**config.mk**
```make
export PLATFORM = ihp-sg13g2
export DESIGN_NAME = key_expand128_flat
export DESIGN_NICKNAME = d
export VERILOG_FILES = /design/src/rtl/key_expand128_if.sv /design/src/rtl/key_expand128.sv /design/src/flat_wrapper.sv
export SDC_FILE = /design/constraint.sdc
export NUM_CORES = 1
export LEC_CHECK = 0
export BUFFER_PORTS_ARGS = -buffer_cell sg13g2_buf_1
export CAP_MARGIN = 20
export CORE_ASPECT_RATIO = 1.5
export CORE_MARGIN = 20
export CORE_UTILIZATION = 55
export DETAILED_ROUTE_END_ITERATION = 6
export PLACE_DENSITY = 0.89
export REMOVE_ABC_BUFFERS = 1
export SETUP_SLACK_MARGIN = 0.4
export SYNTH_ARGS = -nofsm -noshare
export SYNTH_HDL_FRONTEND = slang
export SYNTH_SLANG_ARGS = --single-unit
```
**constraint.sdc**
```tcl
create_clock -name clk -period 10 [get_ports clk]
set_input_delay 2 -clock clk [delete_from_list [all_inputs] [get_ports clk]]
set_output_delay 2 -clock clk [all_outputs]
set_load 0.05 [all_outputs]
```
**src/rtl/key_expand128_if.sv**
```systemverilog
// key_expand128_if -- signal bundle between the AES-128 key schedule and
// its environment.
//
// Groups every key_expand128 signal except clk/rst:
//   start, key_in     : expansion request and 128-bit cipher key
//   busy, done        : activity flag and one-cycle completion pulse
//   rk_valid/rk_ready : round-key handshake, payload rk_data/rk_idx
//   rcon_addr/data    : registered rcon lookup stage (1-cycle read latency)
//   sbox_in/sbox_out  : external combinational 4-byte S-box bank
//
// Modports:
//   master : the key schedule (drives busy, done, rk_*, rcon_addr, sbox_in)
//   slave  : the surroundings (drives start, key_in, rk_ready, rcon_data,
//            sbox_out)

interface key_expand128_if;
  logic         start;
  logic [127:0] key_in;
  logic         busy;
  logic         rk_valid;
  logic         rk_ready;
  logic [127:0] rk_data;
  logic [3:0]   rk_idx;
  logic         done;
  logic [3:0]   rcon_addr;
  logic [31:0]  rcon_data;
  logic [31:0]  sbox_in;
  logic [31:0]  sbox_out;

  modport master (
    input  start, key_in, rk_ready, rcon_data, sbox_out,
    output busy, rk_valid, rk_data, rk_idx, done, rcon_addr, sbox_in
  );

  modport slave (
    output start, key_in, rk_ready, rcon_data, sbox_out,
    input  busy, rk_valid, rk_data, rk_idx, done, rcon_addr, sbox_in
  );
endinterface

```
**src/rtl/key_expand128.sv**
```systemverilog
// key_expand128 -- iterative AES-128 key schedule.
//
// Expands a 128-bit cipher key into NUM_ROUNDS+1 round keys, one per
// rk_valid/rk_ready handshake. Round key 0 is the cipher key itself; each
// further key is computed in a single GEN cycle from the previous one using
// the external S-box bank and the rcon constant.
//
// Ports:
//   clk  : clock, rising edge
//   rst  : asynchronous, active-high reset
//   bus  : key_expand128_if.master (start/key_in, busy, done, rk_* handshake,
//          rcon_addr/rcon_data, sbox_in/sbox_out)
//
// Parameter:
//   NUM_ROUNDS : index of the last round key generated, 1..10
//
// Build option:
//   KEYEXP_LOCAL_RCON_EN : when defined, rcon is produced locally by an xtime
//                          byte register and bus.rcon_data is ignored;
//                          rcon_addr is driven the same way in both builds.
//
// State | Meaning
// ------+-------------------------------------------------------------
// IDLE  | waiting for start; the done pulse is shown in the first IDLE cycle
// OUT   | round key presented on rk_data/rk_idx, waiting for rk_ready
// GEN   | single cycle computing the next round key from the current one

module key_expand128 #(
  parameter int NUM_ROUNDS = 10
) (
  input  logic            clk,
  input  logic            rst,
  key_expand128_if.master bus
);

  typedef enum logic [1:0] {
    IDLE = 2'd0,
    OUT  = 2'd1,
    GEN  = 2'd2
  } state_t;

  localparam logic [3:0] LAST_IDX = 4'(NUM_ROUNDS);

  state_t       state;
  state_t       state_next;
  logic [127:0] round_key;
  logic [3:0]   round_idx;
  logic [3:0]   rcon_ptr;
  logic         done_pulse;
  logic         load_key;
  logic         load_next;
  logic         done_next;

  logic [31:0]  w0;
  logic [31:0]  w1;
  logic [31:0]  w2;
  logic [31:0]  w3;
  logic [31:0]  rcon_word;
  logic [31:0]  t;
  logic [31:0]  n0;
  logic [31:0]  n1;
  logic [31:0]  n2;
  logic [31:0]  n3;

  // ---------------------------------------------------------------------
  // Control FSM
  // ---------------------------------------------------------------------
  always_ff @(posedge clk or posedge rst) begin
    if (rst) begin
      state <= IDLE;
    end else begin
      state <= state_next;
    end
  end

  always_comb begin
    state_next = state;
    load_key   = 1'b0;
    load_next  = 1'b0;
    done_next  = 1'b0;
    case (state)
      IDLE: begin
        // The done cycle still belongs to the previous expansion, so a start
        // coinciding with it is dropped.
        if (bus.start && !done_pulse) begin
          load_key   = 1'b1;
          state_next = OUT;
        end
      end
      OUT: begin
        if (bus.rk_ready) begin
          if (round_idx == LAST_IDX) begin
            done_next  = 1'b1;
            state_next = IDLE;
          end else begin
            state_next = GEN;
          end
        end
      end
      GEN: begin
        load_next  = 1'b1;
        state_next = OUT;
      end
      default: begin
        state_next = IDLE;
      end
    endcase
  end

  // ---------------------------------------------------------------------
  // Round function
  // ---------------------------------------------------------------------
  assign w0 = round_key[127:96];
  assign w1 = round_key[95:64];
  assign w2 = round_key[63:32];
  assign w3 = round_key[31:0];

  // RotWord(w3) goes out every cycle; only the GEN-cycle result is used.
  assign bus.sbox_in = {w3[23:0], w3[31:24]};

  assign t  = bus.sbox_out ^ rcon_word;
  assign n0 = w0 ^ t;
  assign n1 = n0 ^ w1;
  assign n2 = n1 ^ w2;
  assign n3 = n2 ^ w3;

`ifdef KEYEXP_LOCAL_RCON_EN
  logic [7:0]  rc;
  logic [31:0] unused_rcon_data;

  assign unused_rcon_data = bus.rcon_data;

  // rc always holds Rcon for the key being generated next: 01 on start,
  // multiplied by x in GF(2^8) after every GEN.
  always_ff @(posedge clk or posedge rst) begin
    if (rst) begin
      rc <= 8'h01;
    end else if (load_key) begin
      rc <= 8'h01;
    end else if (load_next) begin
      rc <= {rc[6:0], 1'b0} ^ (rc[7] ? 8'h1b : 8'h00);
    end
  end

  assign rcon_word = {rc, 24'h000000};
`else
  // rcon_ptr is updated on entry to OUT, so the registered rcon stage has
  // sampled it by the time GEN follows and rcon_data = Rcon[round_idx].
  assign rcon_word = bus.rcon_data;
`endif

  // ---------------------------------------------------------------------
  // Datapath registers
  // ---------------------------------------------------------------------
  always_ff @(posedge clk or posedge rst) begin
    if (rst) begin
      round_key  <= '0;
      round_idx  <= '0;
      rcon_ptr   <= '0;
      done_pulse <= 1'b0;
    end else begin
      done_pulse <= done_next;
      if (load_key) begin
        round_key <= bus.key_in;
        round_idx <= '0;
        rcon_ptr  <= '0;
      end else if (load_next) begin
        round_key <= {n0, n1, n2, n3};
        round_idx <= round_idx + 4'd1;
        rcon_ptr  <= round_idx + 4'd1;
      end
    end
  end

  assign bus.busy      = (state != IDLE);
  assign bus.rk_valid  = (state == OUT);
  assign bus.rk_data   = round_key;
  assign bus.rk_idx    = round_idx;
  assign bus.done      = done_pulse;
  assign bus.rcon_addr = rcon_ptr;

endmodule
```
**src/flat_wrapper.sv**
```systemverilog
// flat-port wrapper written by rule: the top's interface ports become plain ports
module key_expand128_flat 
#(
  parameter int NUM_ROUNDS = 10
)
  (clk, rst, bus_start, bus_key_in, bus_rk_ready, bus_rcon_data, bus_sbox_out, bus_busy, bus_rk_valid, bus_rk_data, bus_rk_idx, bus_done, bus_rcon_addr, bus_sbox_in);
  key_expand128_if bus_i ();
  input  logic clk;
  input  logic rst;
  input wire logic [$bits(bus_i.start)-1:0] bus_start;
  input wire logic [$bits(bus_i.key_in)-1:0] bus_key_in;
  input wire logic [$bits(bus_i.rk_ready)-1:0] bus_rk_ready;
  input wire logic [$bits(bus_i.rcon_data)-1:0] bus_rcon_data;
  input wire logic [$bits(bus_i.sbox_out)-1:0] bus_sbox_out;
  output wire logic [$bits(bus_i.busy)-1:0] bus_busy;
  output wire logic [$bits(bus_i.rk_valid)-1:0] bus_rk_valid;
  output wire logic [$bits(bus_i.rk_data)-1:0] bus_rk_data;
  output wire logic [$bits(bus_i.rk_idx)-1:0] bus_rk_idx;
  output wire logic [$bits(bus_i.done)-1:0] bus_done;
  output wire logic [$bits(bus_i.rcon_addr)-1:0] bus_rcon_addr;
  output wire logic [$bits(bus_i.sbox_in)-1:0] bus_sbox_in;
  assign bus_i.start = bus_start;
  assign bus_i.key_in = bus_key_in;
  assign bus_i.rk_ready = bus_rk_ready;
  assign bus_i.rcon_data = bus_rcon_data;
  assign bus_i.sbox_out = bus_sbox_out;
  assign bus_busy = bus_i.busy;
  assign bus_rk_valid = bus_i.rk_valid;
  assign bus_rk_data = bus_i.rk_data;
  assign bus_rk_idx = bus_i.rk_idx;
  assign bus_done = bus_i.done;
  assign bus_rcon_addr = bus_i.rcon_addr;
  assign bus_sbox_in = bus_i.sbox_in;
  key_expand128 #(.NUM_ROUNDS(NUM_ROUNDS)) u_core (.clk(clk), .rst(rst), .bus(bus_i));
endmodule
```
==> results of run 1 <==
layout by cell type, fill, tap and decap left out, drive strengths merged:
cell type  instances
buf              512
nor3               9
inv               66
nand2b             1
xnor2             86
o21ai            145
or2                2
a21oi              2
nand3             33
nor2b              1
nand4              1
xor2              45
nand3b             8
nor2              55
dfrbpq           135
nand2            101
a21o              57
a22oi             96
cells by family (layout without fill, tap and decap cells):
| logic type | Yosys count | in the layout | synth area share |
|---|---|---|---|
| compound gates | 300 | 300 | 0.209 |
| simple gates | 211 | 211 | 0.116 |
| buf+inv | 154 | 578 | 0.0997 |
| flops | 135 | 135 | 0.447 |
| xor+xnor | 131 | 131 | 0.128 |
metal layers:
layer / up-vias / global-route usage
Metal3: 439 / 0.172
Metal2: 3798 / 0.346
Metal4: 4 / 0.00986
Metal5: - / 0
Metal1: 4091 / -
power groups by stage:
stage / logic (mW) / clock network, mW / registers (mW)
6_report: 1.62 / 0.676 / 1.26
5_1_grt: 1.73 / 0.703 / 1.29
4_1_cts: 1.62 / 0.677 / 1.26
3_5_place_dp: 1.60 / 0 / 1.26
3_3_place_gp: 1.56 / 0 / 1.25
2_1_floorplan: 0.747 / 0 / 1.74
per-stage QoR:
stage | cells | worst slack (ns) | util
floorplan | 836 | 4.63 | -
global placement | 1299 | 6.50 | 0.649
detailed placement | 1299 | 6.44 | 0.649
CTS | 1355 | 6.79 | 0.707
global route | 1355 | 6.64 | 0.707
finish | 1355 | 6.74 | 0.707
synthesized netlist by cell type:
library cell	n	area, um2
a21o_1	57	724
a21oi_1	2	18.1
a22oi_1	96	1040
buf_1	51	370
buf_16	2	90.7
buf_2	13	118
buf_4	12	174
buf_8	17	401
dfrbpq_1	135	6610
inv_1	59	321
nand2_1	101	733
nand2b_2	1	14.5
nand3_1	33	299
nand3b_1	8	102
nand4_1	1	10.9
nor2_1	43	312
nor2_2	12	131
nor2b_1	1	9.07
nor3_1	9	81.6
o21ai_1	145	1320
or2_1	2	18.1
xnor2_1	86	1250
xor2_1	45	653
state kept, by name (all words and copies together) (netlist names):
register	cells
u_core.bus.done	1
u_core.bus.rk_data	128
u_core.bus.rk_idx	4
u_core.state	2
critical path: stages:
cell and delay (ns):
buf_1 0.06, nand2b_2 0.08, nor2_2 0.10, buf_1 0.15
buf_1 0.20, buf_1 0.20, buf_1 0.20, buf_1 0.22
nor2_1 0.07, a21o_1 0.12, a22oi_1 0.07
worst paths after layout:
kind,start,to,slack (ns),cells after the start
min in group asynchronous,rst,u_core.bus.rk_data[100],1.95,2
min reg2reg,u_core.bus.rk_data[118],u_core.bus.rk_data[118],0.31,2
max reg2reg,u_core.state[0],u_core.bus.rk_data[11],8.16,10
max in group asynchronous,rst,u_core.bus.rk_data[42],6.82,7
min,u_core.bus.rk_data[118],u_core.bus.rk_data[118],0.31,2
max,bus_start,u_core.bus.rk_data[11],6.74,11
cell type report:
type                       instances  area [um2]  share of cell area
sequential                       135        6610               0.356
clock buffer                      49        1500              0.0811
multi-input combinational        642        6720               0.362
inverter                          59         321              0.0173
timing repair buffer             463        3360               0.181
clock inverter                     7        38.1             0.00205
==> impl_metrics.env, run 1 <==
export IMPL_design_area_um2=18600
export IMPL_synth_cell_types=23
export IMPL_drv_fanout=1
export IMPL_setup_viol=0
export IMPL_pwr_share_clk=0.190
export IMPL_ys_seq_area_frac=0.447
export IMPL_yosysWarnings=1
export IMPL_worstPathRequired_ns=10.23
export IMPL_wl_per_cell_um=29.8
export IMPL_routed_top_layer="Metal5"
export IMPL_synth_area_um2=14800
export IMPL_worstPathMaxFanout=8
export IMPL_slew_violations=0
export IMPL_overflow=0
export IMPL_io_buffer_count=366
export IMPL_violations="max-fanout violations"
export IMPL_viasPerCell=6.15
export IMPL_die_area_um2=41900
export IMPL_setup_tns_final_ns=0
export IMPL_rows=52
export IMPL_ir_drop_mv=4.52
export IMPL_n_tap_cell=0
export IMPL_clk_pin_slew_worst_paths_ns=0.02
export IMPL_cts_hold_buffers_added=0
export IMPL_cts_setup_buffers=0
export IMPL_status="finished, violations left"
export IMPL_pwr_density_cell_nw_per_um2=192
export IMPL_post_route_period_util=0.326
export IMPL_swShare=0.425
export IMPL_cts_resized=0
export IMPL_antenna_found_initial=0
export IMPL_drcViolationCount=0
export IMPL_worst_hold_path_type="reg -> reg"
export IMPL_rsz0062_at_grt="false"
export IMPL_vias=8332
export IMPL_worstSetupStartpointType="primary input"
export IMPL_clock_skew_ns=0.00427
export IMPL_area_growth_pct=25.3
export IMPL_leakagePower_nw=622
export IMPL_hold_violations=0
export IMPL_synth_cells=931
export IMPL_gp_congestion=0.635
export IMPL_wl_metal2_um=21500
export IMPL_wl_metal3_um=16200
export IMPL_worstMarginPinSlew_ns=0.309
export IMPL_htree_levels=5
export IMPL_synth_seq_cells=135
export IMPL_ios=367
export IMPL_drt_total_wl_um=40400
export IMPL_crit_type="in -> reg"
export IMPL_internal_power_mw=2.05
export IMPL_seq_power_share=0.355
export IMPL_n_fill_cell=1167
export IMPL_coreArea_um2=26200
export IMPL_drv_cap=0
export IMPL_drive_gt1_frac=0.0458
export IMPL_critPathCaptureType="flop"
export IMPL_grt_first_pass_wirelength_um=60500
export IMPL_track_usage=0.126
export IMPL_relSlewSlack=0.877
export IMPL_avgSynthCellArea_um2=15.9
export IMPL_clockBufferDepth=3
export IMPL_diodes=0
export IMPL_dpl_hpwl_um=32600
export IMPL_p_total_mw=3.56
export IMPL_wl_metal4_um=2720
export IMPL_fmax_mhz=307
export IMPL_grt_max_degree=17
export IMPL_die_w_um=174
export IMPL_hold_ws_ns=0.312
export IMPL_layout_min_cycle_time_ns=3.26
export IMPL_first_iter_violations=640
export IMPL_combPwrFrac=0.455
export IMPL_cts_sinks=135
export IMPL_arrival_ns=3.49
export IMPL_clock_latency_ns=0.36
export IMPL_p_sw_mw=1.51
export IMPL_cts_buffers=49
export IMPL_ant_nets=0
export IMPL_tritoncts="built"
export IMPL_first_pass_iters=4
export IMPL_grt_pass1_vias=8068
export IMPL_initial_utilization=0.564
export IMPL_root_buffer="buf_8"
export IMPL_die_y_um=241
export IMPL_placed_cell_area_um2=17000
export IMPL_nets=1546
Note: power is estimated with default switching activity, not from simulation.
==> run 2, diff against run 1 <==
CORE_UTILIZATION = 51   (was 55)
PLACE_DENSITY = 0.83   (was 0.89)
clock period = 3.1 ns   (was 10 ns; I/O delays follow)
==> run 2 against run 1 <==
The run still ends with max-fanout violations unresolved. First-iteration DRC count fell by 4.8%. Routed wire length fell by 0.60%. Combinational power rose to 3.2 times the previous value. Utilization fell by 5.0 points. Via count fell by 1.4%. Global-route usage fell by 0.85 points. Cell area rose by 0.33%. Total power rose to 3.2 times the previous value. Clock-buffer cell count did not move. Register-to-register slack got worse by 6.7 ns. Worst setup slack got worse by 5.4 ns. Highest routed layer is now Metal4.
==> impl_metrics.env, run 2 (synthesized netlist as in run 1, its figures left out) <==
export IMPL_status="finished, violations left"
export IMPL_violations="max-fanout violations"
export IMPL_cts_sinks=135
export IMPL_path_common_cell="buf_1"
export IMPL_ant_nets=0
export IMPL_ir_drop_mv=6.31
export IMPL_critPathBufInv=4
export IMPL_crit_type="in -> reg"
export IMPL_track_usage=0.118
export IMPL_clk_pin_slew_worst_paths_ns=0.03
export IMPL_drt_total_wl_um=40200
export IMPL_rows=54
export IMPL_clockBufferDepth=3
export IMPL_clock_skew_ns=0.00982
export IMPL_tritoncts="built"
export IMPL_hold_end="u_core.bus.rk_data[2]"
export IMPL_crit_family="buffers and inverters"
export IMPL_overflow=0
export IMPL_io_buffer_count=366
export IMPL_pwr_density_cell_nw_per_um2=616
export IMPL_area_growth_pct=25.7
export IMPL_crit_slowest_cell="a21oi_1"
export IMPL_seq_area_um2=6610
export IMPL_internal_power_mw=6.62
export IMPL_min_delay_path_depth=2
export IMPL_n_tap_cell=0
export IMPL_post_route_period_util=0.564
export IMPL_reg2reg_setup_slack_ns=1.44
export IMPL_hold_ws_ns=0.315
export IMPL_cp_cell_sequence="buf_1, nand2b_2, a21oi_1, buf_2, buf_1, buf_1, o21ai_1, a21o_1"
export IMPL_max_stage_delay_ns=0.39
export IMPL_drv_fanout=1
export IMPL_layout_min_cycle_time_ns=1.75
export IMPL_cts_resized=0
export IMPL_reg2reg_depth=7
export IMPL_initial_utilization=0.523
export IMPL_hold_violations=0
export IMPL_slew_violations=0
export IMPL_htree_levels=5
export IMPL_first_iter_violations=609
export IMPL_pwr_share_clk=0.191
export IMPL_layout_commonest_cell="buf_1"
export IMPL_grt_first_pass_wirelength_um=59400
export IMPL_worstPathMaxFanout=8
export IMPL_arrival_ns=2.00
export IMPL_seq_power_share=0.354
export IMPL_wl_per_cell_um=29.5
export IMPL_cts_hold_buffers_added=0
export IMPL_setup_viol=0
export IMPL_ios=367
export IMPL_final_util=0.657
export IMPL_p_sw_mw=4.85
export IMPL_gp_congestion=0.581
export IMPL_fmax_mhz=572
export IMPL_first_pass_iters=4
export IMPL_largest_register_ffs=128
export IMPL_most_common_layout_cells="469 x buf_1, 145 x o21ai_1, 135 x dfrbpq_1"
export IMPL_coreArea_um2=28300
export IMPL_hp_start="u_core.bus.rk_data[2]"
export IMPL_antenna_found_initial=0
export IMPL_rsz0062_at_grt="false"
export IMPL_worstPathRequired_ns=3.35
export IMPL_combPwrFrac=0.455
export IMPL_relSlewSlack=0.819
export IMPL_diodes=0
export IMPL_grt_pass1_vias=8092
export IMPL_placed_cell_area_um2=17100
export IMPL_worst_hold_path_type="reg -> reg"
export IMPL_die_w_um=179
export IMPL_vias=8212
export IMPL_n_fill_cell=1403
export IMPL_drcViolationCount=0
export IMPL_root_buffer="buf_8"
export IMPL_design_area_um2=18600
export IMPL_die_y_um=249
export IMPL_grt_max_degree=17
export IMPL_dpl_hpwl_um=32700
export IMPL_drive_gt1_frac=0.0470
export IMPL_drv_cap=0
export IMPL_viasPerCell=6.02
export IMPL_worstMarginPinSlew_ns=0.454
export IMPL_die_area_um2=44500
export IMPL_critPathCaptureType="flop"
export IMPL_multi_input_area_um2=6720
export IMPL_cts_setup_buffers=0
export IMPL_nets=1554
export IMPL_r2r_end="u_core.bus.rk_data[65]"
export IMPL_swShare=0.423
export IMPL_r2r_start="u_core.bus.done"
export IMPL_cts_buffers=49
export IMPL_worstSetupStartpointType="primary input"
export IMPL_leakagePower_nw=737
export IMPL_clock_latency_ns=0.37
[run 2: per-layer routing]
layer | wire length [um] | track usage | vias up
Metal1 | - | - | 4112
Metal4 | 2110 | 0.00390 | 0
Metal5 | 0 | 0 | -
Metal3 | 16400 | 0.165 | 329
Metal2 | 21700 | 0.320 | 3771
[run 2: worst register-to-register path: stages, from the launching register on]
cell and delay (ns):
dfrbpq_1 0.17, nand2b_2 0.14, a21oi_1 0.39, buf_2 0.23, buf_1 0.18, buf_1 0.20, o21ai_1 0.10, a21o_1 0.14
[run 2: area by class of cell]
cell class | count | share of cell area
Multi-Input combinational cell | 642 | 0.361
Sequential cell | 135 | 0.355
Timing Repair Buffer | 471 | 0.184
Clock buffer | 49 | 0.0808
Inverter | 59 | 0.0173
Clock inverter | 7 | 0.00205
[run 2: per-stage QoR]
stage	worst slack, ns	std cells	setup TNS, ns	power, mW
after floorplan	-0.892	836	-58.33	8.03
after global placement	1.07	1307	0	9.10
after detailed placement	1.04	1307	0	9.24
after CTS	1.39	1363	0	11.5
after global routing	1.29	1363	0	12.0
final	1.35	1363	0	11.5
[run 2: worst max-delay path by stage]
stage / start / to / slack (ns) / cells after the start
after floorplan: bus_start / u_core.bus.rk_idx[3] / -0.89 / 5
after global placement: bus_start / u_core.bus.rk_data[64] / 1.07 / 8
after detailed placement: bus_start / u_core.bus.rk_data[64] / 1.04 / 8
after CTS: bus_start / u_core.bus.rk_data[65] / 1.39 / 8
after global routing: bus_start / u_core.bus.rk_data[4] / 1.29 / 8
final: bus_start / u_core.bus.rk_data[65] / 1.35 / 8
[run 2: power by group through the flow]
stage / Clock [mW] / Combinational [mW] / Sequential [mW]
6_report: 2.19 / 5.21 / 4.06
5_1_grt: 2.29 / 5.59 / 4.14
4_1_cts: 2.20 / 5.21 / 4.06
3_5_place_dp: 0 / 5.18 / 4.07
3_3_place_gp: 0 / 5.06 / 4.04
2_1_floorplan: 0 / 2.41 / 5.62
==> run 3, diff against run 2 <==
CORE_UTILIZATION = 46   (was 51)
PLACE_DENSITY = 0.79   (was 0.83)
clock period = 1.4 ns   (was 3.1 ns; I/O delays follow)
==> run 3 against run 2 <==
The flow still finishes with violations (max-fanout violations). First-iteration DRC count increased by 120%. Clock skew grew 0.0029 ns. Routed wire length up 53%. Non-clock buffer count up 194. Flip-flop and latch count unchanged. Hold slack worse by 0.22 ns. Critical path depth is the same.
==> impl_metrics.env, run 3 (synthesized netlist as in run 1, its figures left out) <==
export IMPL_antenna_found_initial=0
export IMPL_pwr_density_cell_nw_per_um2=1350
export IMPL_crit_type="reg -> reg"
export IMPL_wl_per_cell_um=39.6
export IMPL_root_buffer="buf_8"
export IMPL_arrival_ns=1.47
export IMPL_wl_metal3_um=21200
export IMPL_ant_nets=0
export IMPL_io_buffer_count=366
export IMPL_setup_viol=0
export IMPL_viasPerCell=6.94
export IMPL_worst_hold_path_type="in -> reg"
export IMPL_cts_buffers=49
export IMPL_coreArea_um2=31400
export IMPL_wl_metal2_um=32000
export IMPL_gp_congestion=0.589
export IMPL_critPathCaptureType="flop"
export IMPL_overflow=0
export IMPL_n_tap_cell=0
export IMPL_initial_utilization=0.471
export IMPL_dpl_hpwl_um=33300
export IMPL_clock_latency_ns=0.37
export IMPL_die_w_um=186
export IMPL_rows=57
export IMPL_ir_drop_mv=14.9
export IMPL_first_pass_iters=5
export IMPL_htree_levels=5
export IMPL_layout_commonest_cell="buf_1"
export IMPL_use_metal4=0.0145
export IMPL_leakagePower_nw=730
export IMPL_fmax_mhz=816
export IMPL_most_common_layout_cells="361 x buf_1, 240 x buf_8, 145 x o21ai_1"
export IMPL_die_area_um2=48400
export IMPL_drt_total_wl_um=61700
export IMPL_drcViolationCount=0
export IMPL_status="finished, violations left"
export IMPL_die_y_um=260
export IMPL_grt_first_pass_wirelength_um=75800
export IMPL_grt_metal3_usage=0.174
export IMPL_tritoncts="built"
export IMPL_worstMarginPinSlew_ns=0.277
export IMPL_design_area_um2=26200
export IMPL_hold_violations=0
export IMPL_clock_skew_ns=0.0127
export IMPL_cts_sinks=135
export IMPL_area_growth_pct=76.8
export IMPL_drv_fanout=1
export IMPL_relSlewSlack=0.890
export IMPL_track_usage=0.140
export IMPL_rsz0062_at_grt="true"
export IMPL_placed_cell_area_um2=17700
export IMPL_largest_register_ffs=128
export IMPL_wl_metal4_um=8450
export IMPL_p_total_mw=35.3
export IMPL_clk_pin_slew_worst_paths_ns=0.03
export IMPL_drv_cap=0
export IMPL_violations="max-fanout violations"
export IMPL_vias=10800
export IMPL_top_usage_layer="Metal2"
export IMPL_post_route_period_util=0.876
export IMPL_grt_pass1_vias=9227
export IMPL_first_iter_violations=1323
export IMPL_grt_max_degree=17
export IMPL_drive_gt1_frac=0.362
export IMPL_worstSetupStartpointType="flop"
export IMPL_worstPathRequired_ns=1.64
export IMPL_grtUsagemetal2=0.393
export IMPL_ios=367
export IMPL_slew_violations=0
export IMPL_nets=1748
export IMPL_clockBufferDepth=3
export IMPL_diodes=0
export IMPL_layout_min_cycle_time_ns=1.23
export IMPL_worstPathMaxFanout=8
==> run 3: cell type report <==
class                      count  area (um2)
multi-input combinational    642        6940
clock inverter                 7        38.1
sequential                   135        6860
inverter                      59         325
timing repair buffer         665       10500
clock buffer                  49        1500
fill                         862        5270
==> run 3: layer usage <==
metal   up-vias  part of all wire
Metal5        -            0.0011
Metal4       22              0.14
Metal3     1009              0.34
Metal2     5260              0.52
Metal1     4511                 -
==> run 3: timing repair <==
item                                    4_1_cts  5_1_grt
gates cloned                                  0        0
resized for setup                           788      142
setup buffers                                34      128
hold buffers                                  0        0
pin swaps                                    78      142
endpoints found under the setup margin      298      254
==> run 3: stage by stage <==
stage	instances	TNS (ns)	worst slack (ns)	utilization	hold WS, ns
2_1_floorplan	836	-416.09	-2.36	-	0.334
3_3_place_gp	1339	0	0.145	0.564	0.299
3_5_place_dp	1339	0	0.104	0.564	0.307
4_1_cts	1429	0	0.265	0.763	0.0661
5_1_grt	1557	0	0.116	0.832	0.0645
6_report	1557	0	0.174	0.832	0.0951
==> run 3: where the power goes <==
group          switching, mW  internal (mW)  total, mW
registers               1.73           8.15       9.88
logic                   10.3           10.1       20.4
clock network           1.63           3.40       5.03
==> run 3: worst paths after layout <==
check,slack [ns],start,cells past startpoint,end
max in group asynchronous,0.65,rst,4,u_core.bus.rk_data[27]
max,0.17,u_core.bus.done,8,u_core.bus.rk_data[48]
max reg2reg,0.17,u_core.bus.done,8,u_core.bus.rk_data[48]
min reg2reg,0.33,u_core.bus.rk_data[104],2,u_core.bus.rk_data[104]
min,0.1,bus_key_in[34],3,u_core.bus.rk_data[34]
min in group asynchronous,0.39,rst,3,u_core.bus.rk_idx[2]
==> run 3: worst max-delay path: stages, from the launching register on <==
cell and delay [ns]:
dfrbpq_2 0.18, nand2b_2 0.15, nor2_2 0.14, buf_8 0.15, buf_16 0.09, buf_2 0.09, nand2_2 0.07, o21ai_1 0.08
a21o_1 0.12
